<file path="src/rtl/arm_mem_arbiter.sv">
// Shares one single-ported, variable-latency memory between the instruction
// fetch port and the load/store port. Data accesses have priority over
// fetches. After STARVE_MAX consecutive data grants with a fetch waiting, the
// next grant goes to the fetch. While halt is high, no new fetch is granted.
//
// Ports:
//   clk, rst                 clock; asynchronous active-low reset
//   halt                     core halted, blocks new fetch grants
//   if_req/if_addr           fetch request, held until if_ack
//   if_rdata/if_ack          fetch completion (combinational, 0 when idle)
//   d_req/d_we/d_addr/d_wdata  data request, held until d_ack
//   d_rdata/d_ack            data completion (combinational, 0 when idle)
//   mem_req/mem_we/mem_addr/mem_wdata  registered memory request
//   mem_rdata/mem_ready      memory response
//   owner                    0 = fetch, 1 = data; valid while mem_req
module arm_mem_arbiter #(
   parameter int unsigned ADDR_W     = 30,
   parameter int unsigned DATA_W     = 32,
   parameter int unsigned STARVE_MAX = 4
) (
   input  logic              clk,
   input  logic              rst,
   input  logic              halt,
   input  logic              if_req,
   input  logic [ADDR_W-1:0] if_addr,
   output logic [DATA_W-1:0] if_rdata,
   output logic              if_ack,
   input  logic              d_req,
   input  logic              d_we,
   input  logic [ADDR_W-1:0] d_addr,
   input  logic [DATA_W-1:0] d_wdata,
   output logic [DATA_W-1:0] d_rdata,
   output logic              d_ack,
   output logic              mem_req,
   output logic              mem_we,
   output logic [ADDR_W-1:0] mem_addr,
   output logic [DATA_W-1:0] mem_wdata,
   input  logic [DATA_W-1:0] mem_rdata,
   input  logic              mem_ready,
   output logic              owner
);

   localparam int unsigned STREAK_W = 4;
   localparam logic [STREAK_W-1:0] STREAK_LIMIT = STREAK_W'(STARVE_MAX);

   typedef enum logic [1:0] {
      IDLE   = 2'd0,
      GNT_IF = 2'd1,
      GNT_D  = 2'd2
   } state_t;

   state_t              state, state_nxt;
   logic [STREAK_W-1:0] streak, streak_nxt;
   logic                mem_req_nxt, mem_we_nxt, owner_nxt;
   logic [ADDR_W-1:0]   mem_addr_nxt;
   logic [DATA_W-1:0]   mem_wdata_nxt;
   logic                if_ok, starved, grant_if, grant_d;

   // State and registered memory-side outputs
   always_ff @(posedge clk or negedge rst) begin
      if (!rst) begin
         state     <= IDLE;
         streak    <= '0;
         mem_req   <= 1'b0;
         mem_we    <= 1'b0;
         owner     <= 1'b0;
         mem_addr  <= '0;
         mem_wdata <= '0;
      end else begin
         state     <= state_nxt;
         streak    <= streak_nxt;
         mem_req   <= mem_req_nxt;
         mem_we    <= mem_we_nxt;
         owner     <= owner_nxt;
         mem_addr  <= mem_addr_nxt;
         mem_wdata <= mem_wdata_nxt;
      end
   end

   // Arbitration, grant capture and completion
   always_comb begin
      state_nxt     = state;
      streak_nxt    = streak;
      mem_req_nxt   = mem_req;
      mem_we_nxt    = mem_we;
      owner_nxt     = owner;
      mem_addr_nxt  = mem_addr;
      mem_wdata_nxt = mem_wdata;
      if_ack        = 1'b0;
      d_ack         = 1'b0;
      if_rdata      = '0;
      d_rdata       = '0;
      grant_if      = 1'b0;
      grant_d       = 1'b0;

      if_ok   = if_req & ~halt;
      starved = (streak == STREAK_LIMIT);

      case (state)
         IDLE: begin
            if (if_ok && starved) grant_if = 1'b1;
            else if (d_req)       grant_d  = 1'b1;
            else if (if_ok)       grant_if = 1'b1;
         end
         GNT_IF: begin
            if (mem_ready) begin
               if_ack      = 1'b1;
               if_rdata    = mem_rdata;
               state_nxt   = IDLE;
               mem_req_nxt = 1'b0;
               mem_we_nxt  = 1'b0;
            end
         end
         GNT_D: begin
            if (mem_ready) begin
               d_ack       = 1'b1;
               d_rdata     = mem_rdata;
               state_nxt   = IDLE;
               mem_req_nxt = 1'b0;
               mem_we_nxt  = 1'b0;
            end
         end
         default: state_nxt = IDLE;
      endcase

      if (grant_if) begin
         state_nxt     = GNT_IF;
         mem_req_nxt   = 1'b1;
         owner_nxt     = 1'b0;
         mem_we_nxt    = 1'b0;
         mem_addr_nxt  = if_addr;
         mem_wdata_nxt = '0;
         streak_nxt    = '0;
      end

      // Streak counts data grants that overtook a live fetch request
      if (grant_d) begin
         state_nxt     = GNT_D;
         mem_req_nxt   = 1'b1;
         owner_nxt     = 1'b1;
         mem_we_nxt    = d_we;
         mem_addr_nxt  = d_addr;
         mem_wdata_nxt = d_wdata;
         if (!if_ok)       streak_nxt = '0;
         else if (!starved) streak_nxt = streak + STREAK_W'(1);
      end
   end

endmodule

</file>
<file path="config.mk">
export PLATFORM = asap7
export DESIGN_NAME = arm_mem_arbiter
export DESIGN_NICKNAME = d
export VERILOG_FILES = /design/src/rtl/arm_mem_arbiter.sv
export SDC_FILE = /design/constraint.sdc
export NUM_CORES = 1
export LEC_CHECK = 0
export BUFFER_PORTS_ARGS = -buffer_cell BUFx4_ASAP7_75t_R
export CAP_MARGIN = 20
export CORE_MARGIN = 2.5
export CORE_UTILIZATION = 40
export CORNER = TC
export CTS_CLUSTER_DIAMETER = 5
export DETAILED_ROUTE_END_ITERATION = 8
export GPL_TIMING_DRIVEN = 0
export PLACE_DENSITY = 0.81
export SLEW_MARGIN = 10
export SYNTH_ARGS = -nofsm -noshare
export SYNTH_HDL_FRONTEND = slang
export SYNTH_SLANG_ARGS = --single-unit
</file>
<file path="constraint.sdc">
# times in ps, capacitances in fF
create_clock -name clk -period 265 [get_ports clk]
set_input_delay 26.5 -clock clk [delete_from_list [all_inputs] [get_ports clk]]
set_output_delay 26.5 -clock clk [all_outputs]
set_load 2 [all_outputs]
</file>
==> results of run 1 <==
==> synthesized netlist by cell type <==
library cell	instances
NOR2x1	30
INVx1	103
DFFASRHQNx1	71
AO32x1	36
XOR2x2	1
XNOR2x2	1
BUFx3	10
OR2x2	1
BUFx6f	7
OA211x2	1
AND2x2	66
AND3x1	37
OAI21x1	1
AO21x1	3
OR3x1	4
BUFx2	17
AOI21x1	1
OA31x2	1
NAND3x2	1
OR5x1	1
AND4x1	1
AOI221x1	30
BUFx4f	1
NAND2x1	5
AO221x1	1
TIEHIx1	1
==> per-layer routing <==
metal  global-route usage [%]  part of all wire, %  up-vias
M2                       18.9                   34     3280
M3                       17.1                   43      504
M1                          -                    -     2228
M4                       8.20                   17      112
M6                          0                    0        0
M7                          0                    0        -
M5                       3.40                  5.1        0
==> registers in the layout, summed over array words and instances (netlist names) <==
register and count:
streak 4, owner 1, mem_wdata 32, mem_we 1, mem_addr 30, state 2
mem_req 1
==> stage by stage <==
| step | cell area (um^2) | setup TNS, ps | setup WS, ps | hold WS (ps) |
|---|---|---|---|---|
| after floorplan | 62.4 | 0 | 18.8 | 5.34 |
| after global placement | 91.6 | 0 | 4.79 | 60.9 |
| after detailed placement | 91.6 | 0 | 4.20 | 61.1 |
| after CTS | 107 | -866 | -17.4 | 4.71 |
| after global routing | 110 | -1526 | -27.8 | 1.61 |
| final | 110 | -943 | -19.9 | -3.27 |
==> critical path: stages, from the launching register on <==
cell	delay (ps)
DFFASRHQNx1	63
BUFx6f	25
INVx4	9
AND3x4	33
BUFx6f	23
AND2x2	22
BUFx6f	17
==> area by class of cell <==
class,count,area (um^2)
timing repair buffer,354,37.5
sequential,71,26.9
clock inverter,5,0.656
tap,88,2.57
inverter,103,4.59
multi-input combinational,225,29.1
buffer,35,4.32
tie,71,3.11
clock buffer,11,1.33
fill,613,33.6
==> where the power goes <==
part | internal, mW | total, mW | switching (mW)
registers | 0.450 | 0.515 | 0.0655
clock network | 0.102 | 0.224 | 0.122
logic | 0.470 | 0.858 | 0.388
==> kinds of logic (layout without fill, tap and decap cells) <==
logic type,after synthesis,after routing,share of synthesized area [%]
XOR/XNOR,2,2,0.540
flip-flops,71,71,45.3
other,1,71,0.0737
buffers and inverters,138,508,13.1
AND/OR/NAND/NOR,146,148,21.9
AO/OA/AOI/OAI,74,75,19.0
==> what timing repair did <==
action | CTS | global route
setup endpoints to repair | 66 | 133
endpoints found under the hold margin | 99 | 0
hold buffers | 66 | 0
pin swaps | 35 | 21
cloned | 8 | 5
gates resized for setup | 233 | 38
setup buffers | 7 | 10
==> worst max path at each step <==
stage                         startpoint  cells after the start                  endpoint
global placement     streak[1]$_DFF_PN0_                      6  mem_addr[15]$_DFFE_PN0P_
finish              state[1]$_DFFE_PN0P_                      6               d_rdata[23]
global route        state[1]$_DFFE_PN0P_                      6               d_rdata[23]
CTS                 state[1]$_DFFE_PN0P_                      6                d_rdata[9]
detailed placement   streak[0]$_DFF_PN0_                      6  mem_addr[18]$_DFFE_PN0P_
floorplan            streak[1]$_DFF_PN0_                      6  mem_addr[14]$_DFFE_PN0P_
==> flow_metrics.py, run 1 <==
metrics = {
    "logic_synthesis": {
        "synthCells": 432,
        "seq_area_frac_synth_pct": 45.3,
        "yosysWarnings": 1,
        "syn_avg_cell_area_um2": 0.137,
        "ys_ff_latch": 71,
        "synth_top_area_cell": "DFFASRHQNx1",
        "netlist_top_cells_area": "DFFASRHQNx1 (45%), AOI221x1 (10%), AND2x2 (9.7%), INVx1 (7.6%), AO32x1 (7.1%)",
        "yosysUniqueCellTypes": 26,
        "synth_top_area_share_pct": 45.3,
        "syn_area_um2": 59.4,
    },
    "floorplanning": {
        "core_region_area_um2": 144,
        "pin_count": 262,
        "die_height_um": 17.2,
        "num_rows": 44,
        "dieArea_um2": 295,
        "die_x_um": 17.2,
        "initial_core_util_pct": 41.3,
    },
    "clock_network": {
        "worstSkewPairLatency_ps": 63,
        "clk_pin_slew_ps": 26,
        "cts-root-buf": "BUFx4",
        "clock-sinks": 71,
        "clockBufferDepth": 2,
        "tritoncts": "built",
        "cts-htree-levels": 3,
        "numCtsBuffers": 9,
    },
    "drt": {
        "m4_wirelength_um": 436,
        "m3_length_mm": 1.08,
        "dr.first_iter.drc_count": 143,
        "wl_m2_um": 858,
        "avgViaCountPerCell": 6.36,
        "firstDrtPassIters": 3,
        "wire_per_inst_um": 2.60,
        "wirelength_mm": 2.51,
        "drc": 0,
        "vias": 6124,
        "drtAntennaViolNets": 0,
    },
    "setup_path": {
        "crit_type": "register to output port",
        "rr_startpoint": "state[0]$_DFFE_PN0P_",
        "r2r_cells": 8,
        "crit_required_ps": 239,
        "critical_path.max_fanout": 5,
        "r2r_setup_slack_ps": 2,
        "reg2reg_to": "mem_addr[12]$_DFFE_PN0P_",
        "cp_data_arrival_time_ps": 258,
        "worstSetupStartpointType": "register",
        "cp-end-kind": "output port",
    },
    "finish": {
        "areaGrowthSynthToFinish_pct": 85.5,
        "layout_commonest_cell": "BUFx4",
        "final_cell_mix": "BUFx4 (204), INVx1 (101), BUFx6f (98)",
        "drive_above_1_share_pct": 55.4,
        "n_antenna_cell": 0,
        "stdcell_count": 963,
        "fin_util_pct": 76.6,
        "fin_nets": 1001,
    },
    "global_routing": {
        "grt.overflow.total": 0,
        "first_global_vias": 5728,
        "grt_pass1_wl_mm": 3.55,
        "grt_max_degree": 72,
        "track_usage_pct": 9.63,
    },
    "timing": {
        "rsz0062_at_grt": "true",
        "setup_ws_ps": -19.9,
        "hold_slack_ps": -3.27,
        "clock_skew_ps": 4.37,
        "fin_crit_sh_pct": 108,
        "slew_viol_final": 0,
        "fmax_mhz": 3510,
        "slew_headroom_pct": 32.4,
        "worst_pin_slew_ps": 216,
        "setup_viol": 65,
        "hold_violations": 1,
        "layout_min_cycle_time_ps": 285,
    },
    "power": {
        "p_total_mw": 1.60,
        "power.density_mw_per_mm2": 14500,
        "cellLeakagePower_nw": 112,
        "peakVddDrop_v": 0.00398,
    },
    "place": {
        "dp.cells": 851,
        "dp_hpwl_mm": 1.83,
        "numPortBuffers": 261,
        "gp_congestion": 0.577,
    },
    "job": {
        "drv_cap": 0,
    },
    "status": {
        "status": "complete, but fails checks",
        "violations": "hold timing, setup timing",
    },
    "hold_path": {
        "min_path_type": "input port to async pin",
    },
}
Note: power is estimated with default switching activity, not from simulation.
==> inputs of run 2 (changes only) <==
Settings changed: SETUP_SLACK_MARGIN set to 40.0.
==> run 2 against run 1 <==
Sequential cell count unchanged. Critical endpoint is now if_rdata[14]. Clock skew decreased by 0.26 ps. Count of clock-buffer cells in the layout did not move. Non-clock buffer count up 12. Hold slack improved by 7.2 ps. The run ends with setup timing unresolved. Critical path depth unchanged. Register-to-register slack got worse by 24 ps. Largest cell class unchanged. Clock power shrank 4%.
==> flow_metrics.py, run 2 (synthesis gave the netlist of run 1 again) <==
metrics = {
    "status": {
        "status": "complete, but fails checks",
        "violations": "setup timing",
    },
    "finish": {
        "areaGrowthSynthToFinish_pct": 92.6,
        "drive_above_1_share_pct": 59.3,
        "top_regs": "mem_wdata x32, mem_addr x30, streak x4",
        "final_cell_area_um2": 114,
        "stdcell_count": 972,
        "multiInputGateArea_um2": 30.7,
        "final_cell_mix": "BUFx4 (204), BUFx6f (101), INVx1 (100)",
        "n_antenna_cell": 0,
        "fin_util_pct": 79.5,
        "n_fill_cell": 549,
        "regMostFlops": "mem_wdata",
        "fin_nets": 1011,
        "seq_area_um2": 26.9,
        "largest_reg_flops": 32,
        "layout_commonest_cell": "BUFx4",
    },
    "drt": {
        "drc": 0,
        "wirelength_mm": 2.71,
        "wire_per_inst_um": 2.79,
        "avgViaCountPerCell": 6.54,
        "vias": 6358,
        "dr.first_iter.drc_count": 204,
        "drtAntennaViolNets": 0,
        "firstDrtPassIters": 4,
    },
    "setup_path": {
        "crit_type": "register to output port",
        "critical_path.max_fanout": 7,
        "worstSetupStartpointType": "register",
        "crit_required_ps": 239,
        "cp_slowest_cell": "DFFASRHQNx1",
        "slowest_delay_ps": 65,
        "worstPathCellList": "BUFx6f, INVx3, AND3x4, BUFx6f, AND2x4, BUFx6f",
        "timing.critical_path.mode_cell": "BUFx6f",
        "cp_data_arrival_time_ps": 265,
        "cp-end-kind": "output port",
    },
    "job": {
        "drv_cap": 0,
    },
    "timing": {
        "worst_pin_slew_ps": 184,
        "setup_ws_ps": -26.1,
        "clock_skew_ps": 4.11,
        "fin_crit_sh_pct": 110,
        "fmax_mhz": 3430,
        "rsz0062_at_grt": "true",
        "slew_viol_final": 0,
        "slew_headroom_pct": 42.5,
        "setup_viol": 132,
        "hold_violations": 0,
        "layout_min_cycle_time_ps": 291,
    },
    "place": {
        "dp_slack_ps": -1.11,
        "dpl_cell_area_um2": 91.9,
        "dp.cells": 851,
        "numPortBuffers": 261,
        "gp_congestion": 0.570,
        "dp_hpwl_mm": 1.82,
    },
    "clock_network": {
        "cts-htree-levels": 3,
        "worstSkewPairLatency_ps": 64,
        "clk_pin_slew_ps": 25,
        "clockBufferDepth": 2,
        "numCtsBuffers": 9,
        "cts-root-buf": "BUFx4",
        "tritoncts": "built",
        "clock-sinks": 71,
    },
    "floorplanning": {
        "initial_core_util_pct": 41.3,
        "dieArea_um2": 295,
        "num_rows": 44,
        "die_x_um": 17.2,
        "die_height_um": 17.2,
        "pin_count": 262,
        "core_region_area_um2": 144,
    },
    "hold_path": {
        "min_path_type": "input port to async pin",
    },
    "global_routing": {
        "track_usage_pct": 9.97,
        "first_global_vias": 5993,
        "grt_pass1_wl_mm": 3.67,
        "grt_max_degree": 72,
        "grt.overflow.total": 0,
    },
    "power": {
        "power.density_mw_per_mm2": 14700,
        "peakVddDrop_v": 0.00522,
        "cellLeakagePower_nw": 119,
    },
}
-- run 2: worst max-delay path, delay by kind of cell, from the launching register on --
family,cells,cell delay [ps]
simple gates,2,55
buf+inv,4,76
flops,1,65
-- run 2: report_power, final --
group | switching, mW | total [mW] | internal (mW)
logic | 0.423 | 0.945 | 0.522
clock network | 0.119 | 0.215 | 0.0964
registers | 0.0662 | 0.516 | 0.450
-- run 2: metal layers --
metal / global-route usage (%) / wire [um] / vias up
M6: 0 / 0 / 0
M3: 18.9 / 1280 / 577
M2: 18.1 / 832 / 3389
M5: 4.84 / 199 / 0
M7: 0 / 0 / -
M1: - / - / 2243
M4: 7.26 / 400 / 149
-- run 2: metrics by stage --
| step | hold slack [ps] | power, mW | setup TNS, ps |
|---|---|---|---|
| detailed placement | 61.1 | 1.25 | -1.11 |
| global placement | 60.9 | 1.24 | 0 |
| finish | 3.95 | 1.68 | -2228 |
| global route | 2.97 | 1.73 | -3338 |
| CTS | 0.327 | 1.59 | -1371 |
| floorplan | 5.34 | 0.897 | 0 |
-- run 2: final cells by class --
cell class	count	area share [%]
well taps	88	2.24
clock buffers	11	1.14
clock inverters	4	0.306
multi-input cells	223	26.8
tie cells	71	2.72
repair buffers	366	34.4
flip-flops and latches	71	23.5
plain buffers	35	4.78
inverters	103	4.02
-- run 2: what timing repair did --
item,in CTS,in global routing
resized for setup,244,87
hold buffers,65,1
pin swaps,11,83
endpoints found under the setup margin,135,137
setup buffers,18,6
cloned,12,4
endpoints found under the hold margin,102,1
-- run 2: worst paths after layout --
kind / endpoint / from / slack [ps] / cells past startpoint
max in group asynchronous: mem_wdata[31]$_DFFE_PN0P_ / rst / 212 / 2
setup reg to reg: mem_addr[23]$_DFFE_PN0P_ / state[1]$_DFFE_PN0P_ / -22 / 9
setup / recovery: if_rdata[14] / state[0]$_DFFE_PN0P_ / -26 / 6
min in group clk: mem_wdata[14]$_DFFE_PN0P_ / d_wdata[14] / 7 / 3
hold reg to reg: mem_addr[12]$_DFFE_PN0P_ / mem_addr[12]$_DFFE_PN0P_ / 66 / 1
hold / removal: mem_addr[11]$_DFFE_PN0P_ / rst / 4 / 2
==> inputs of run 3 (changes only) <==
Settings changed: ABC_AREA set to 1.
Clock period 265 ps to 300 ps, I/O delays scaled along.
==> run 3 against run 2 <==
Global-route usage is 0.90 points lower. Worst setup slack better by 28 ps. Area after synthesis is 1.6% higher. Critical path depth is 1 lower. The flow now finishes without violations. Die area is 1.1% higher. Critical endpoint is now d_rdata[23]. First-iteration DRC count is 46% lower. Total power is 4.0% lower. Synthesized cell count is 0.46% higher.
==> flow_metrics.py, run 3 <==
metrics = {
    "setup_path": {
        "crit_required_ps": 270,
        "worstSetupStartpointType": "register",
        "cp_data_arrival_time_ps": 268,
        "worst_path_dominant_cell_family": "buffers and inverters",
        "path_buf_inv": 3,
        "cp-end-kind": "output port",
        "critical_path.max_fanout": 10,
        "r2r_cells": 10,
        "cp.depth": 5,
        "slowest_delay_ps": 69,
        "cp_slowest_cell": "DFFASRHQNx1",
        "crit_type": "register to output port",
        "worstPathCellList": "BUFx3, AND3x4, BUFx6f, AND2x2, BUFx4",
    },
    "logic_synthesis": {
        "syn_avg_cell_area_um2": 0.139,
        "netlist_top_cells_area": "DFFASRHQNx1 (45%), AND2x2 (14%), AOI21x1 (12%), AO22x2 (7.3%), OAI21x1 (6.0%)",
        "synth_top_area_cell": "DFFASRHQNx1",
        "ys_top_cells_by_count": "AND2x2 (94), INVx1 (78), DFFASRHQNx1 (71), AOI21x1 (62), OAI21x1 (31)",
        "synthCells": 434,
        "ys_ff_latch": 71,
        "yosysUniqueCellTypes": 23,
        "seq_area_frac_synth_pct": 44.6,
        "synth_top_area_share_pct": 44.6,
        "yosysMostFrequentCell": "AND2x2",
        "syn_area_um2": 60.3,
        "synthFlopType": "DFFASRHQNx1",
        "yosysWarnings": 1,
        "async_flop_share_pct": 100,
    },
    "timing": {
        "hold_violations": 0,
        "fin_crit_sh_pct": 99.3,
        "setup_viol": 0,
        "slew_headroom_pct": 39.7,
        "clock_skew_ps": 3.87,
        "fmax_mhz": 3360,
        "worst_pin_slew_ps": 193,
        "layout_min_cycle_time_ps": 298,
        "slew_viol_final": 0,
        "rsz0062_at_grt": "true",
    },
    "power": {
        "clkPwrFrac_pct": 11.6,
        "peakVddDrop_v": 0.00411,
        "power.internal_mw": 1.03,
        "seqPwrFrac_pct": 29.3,
        "cellLeakagePower_nw": 113,
        "power.density_mw_per_mm2": 14300,
        "pwr-share-comb_pct": 59.2,
        "swShare_pct": 35.9,
        "p_sw_mw": 0.578,
    },
    "floorplanning": {
        "die_height_um": 17.3,
        "die_x_um": 17.3,
        "num_rows": 44,
        "core_region_area_um2": 145,
        "dieArea_um2": 299,
        "pin_count": 262,
        "initial_core_util_pct": 41.6,
    },
    "finish": {
        "largest_reg_flops": 32,
        "final_cell_area_um2": 113,
        "drive_above_1_share_pct": 62.7,
        "stdcell_count": 998,
        "regMostFlops": "mem_wdata",
        "fin_nets": 1036,
        "layout_commonest_cell": "BUFx4",
        "top_regs": "mem_wdata x32, mem_addr x30, streak x4",
        "final_cell_mix": "BUFx4 (232), BUFx2 (105), INVx1 (77)",
        "n_antenna_cell": 0,
        "areaGrowthSynthToFinish_pct": 87.1,
    },
    "drt": {
        "drc": 0,
        "wl_m2_um": 839,
        "wirelength_mm": 2.43,
        "dr.first_iter.drc_count": 110,
        "firstDrtPassIters": 3,
        "m3_length_mm": 1.09,
        "vias": 6083,
        "drtAntennaViolNets": 0,
        "avgViaCountPerCell": 6.10,
        "wire_per_inst_um": 2.43,
        "m4_wirelength_um": 316,
    },
    "clock_network": {
        "clockBufferDepth": 2,
        "clk_pin_slew_ps": 26,
        "tritoncts": "built",
        "clock-sinks": 71,
        "cts-htree-levels": 3,
        "worstSkewPairLatency_ps": 63,
        "cts-root-buf": "BUFx4",
        "numCtsBuffers": 9,
    },
    "place": {
        "dp.cells": 853,
        "dpl_cell_area_um2": 92.6,
        "numPortBuffers": 261,
        "gp_congestion": 0.589,
        "dp_hpwl_mm": 1.78,
    },
    "global_routing": {
        "first_global_vias": 5832,
        "grt.overflow.total": 0,
        "grt_pass1_wl_mm": 3.41,
        "track_usage_pct": 9.07,
        "grt_max_degree": 72,
    },
    "hold_path": {
        "min_path_type": "input port to async pin",
    },
    "job": {
        "drv_cap": 0,
    },
    "status": {
        "status": "finished clean",
    },
}
==> run 3: logic make-up (layout without fill, tap and decap cells) <==
kind of cell              after synthesis  after routing  share of synthesized area (%)
DFF                                    71             71                           44.6
and+or+nand+nor                       120            120                           17.7
xor gates and xnor gates                1              1                          0.266
AOI/OAI and AO/OA                     133            133                           27.3
buffers and inverters                 108            514                           10.1
other                                   1             71                         0.0725
==> run 3: per-layer routing <==
layer	GRT usage, %	vias up	share of wire, %
M6	0	0	0
M3	17.1	437	45
M7	0	-	0
M1	-	2244	-
M5	4.41	8	7.4
M4	5.70	134	13
M2	17.5	3260	35
==> run 3: final timing paths <==
| check | start | endpoint | slack [ps] |
|---|---|---|---|
| worst max-delay path | state[0]$_DFFE_PN0P_ | d_rdata[23] | 2 |
| worst min-delay path | rst | mem_wdata[23]$_DFFE_PN0P_ | 2 |
| worst max register to register | state[0]$_DFFE_PN0P_ | mem_addr[21]$_DFFE_PN0P_ | 21 |
| worst min register to register | mem_we$_DFFE_PN0P_ | mem_we$_DFFE_PN0P_ | 59 |
| max in group asynchronous | rst | mem_addr[20]$_DFFE_PN0P_ | 238 |
| min in group clk | if_addr[8] | mem_addr[8]$_DFFE_PN0P_ | 4 |
==> run 3: repair_timing <==
item / 4_1_cts / 5_1_grt
endpoints found under the setup margin: 76 / 133
hold buffers: 95 / 0
resized for setup: 84 / 138
gates cloned: 2 / 11
setup buffers: 9 / 12
endpoints found under the hold margin: 72 / 0
pin swaps: 0 / 22
==> run 3: worst register-to-register path, stage delays in order (launching register included) <==
cell,delay (ps)
DFFASRHQNx1,69
BUFx3,27
BUFx3,18
BUFx6f,17
NAND2x2,13
AO21x1,21
BUFx6f,25
BUFx12f,25
BUFx12f,21
AOI21x1,11
AOI21x1,14
==> run 3: layout make-up <==
class	instances	area, um^2
Buffer	30	4.81
Clock buffer	10	1.09
Tie cell	71	3.11
Multi-Input combinational cell	254	29.8
Inverter	78	3.47
Tap cell	88	2.57
Sequential cell	71	26.9
Clock inverter	6	0.539
Fill cell	638	32.1
Timing Repair Buffer	390	40.5
==> run 3: power groups by stage <==
| stage | registers, mW | logic, mW | clock network (mW) |
|---|---|---|---|
| detailed placement | 0.478 | 0.767 | 0 |
| finish | 0.471 | 0.952 | 0.186 |
| floorplan | 0.470 | 0.445 | 0 |
| CTS | 0.469 | 0.823 | 0.188 |
| global placement | 0.476 | 0.761 | 0 |
| global route | 0.477 | 0.993 | 0.198 |
==> run 3: metrics by stage <==
step / power, mW / setup slack (ps) / util (%) / hold WS [ps] / setup TNS (ps)
finish: 1.61 / 1.99 / 77.8 / 2.24 / 0
global route: 1.67 / -6.48 / 77.8 / -0.567 / -112
CTS: 1.48 / 5.17 / 72.3 / 2.90 / 0
detailed placement: 1.25 / 33.2 / 63.8 / 57.0 / 0
global placement: 1.24 / 35.7 / 63.8 / 56.4 / 0
floorplan: 0.915 / 62.9 / - / 8.84 / 0
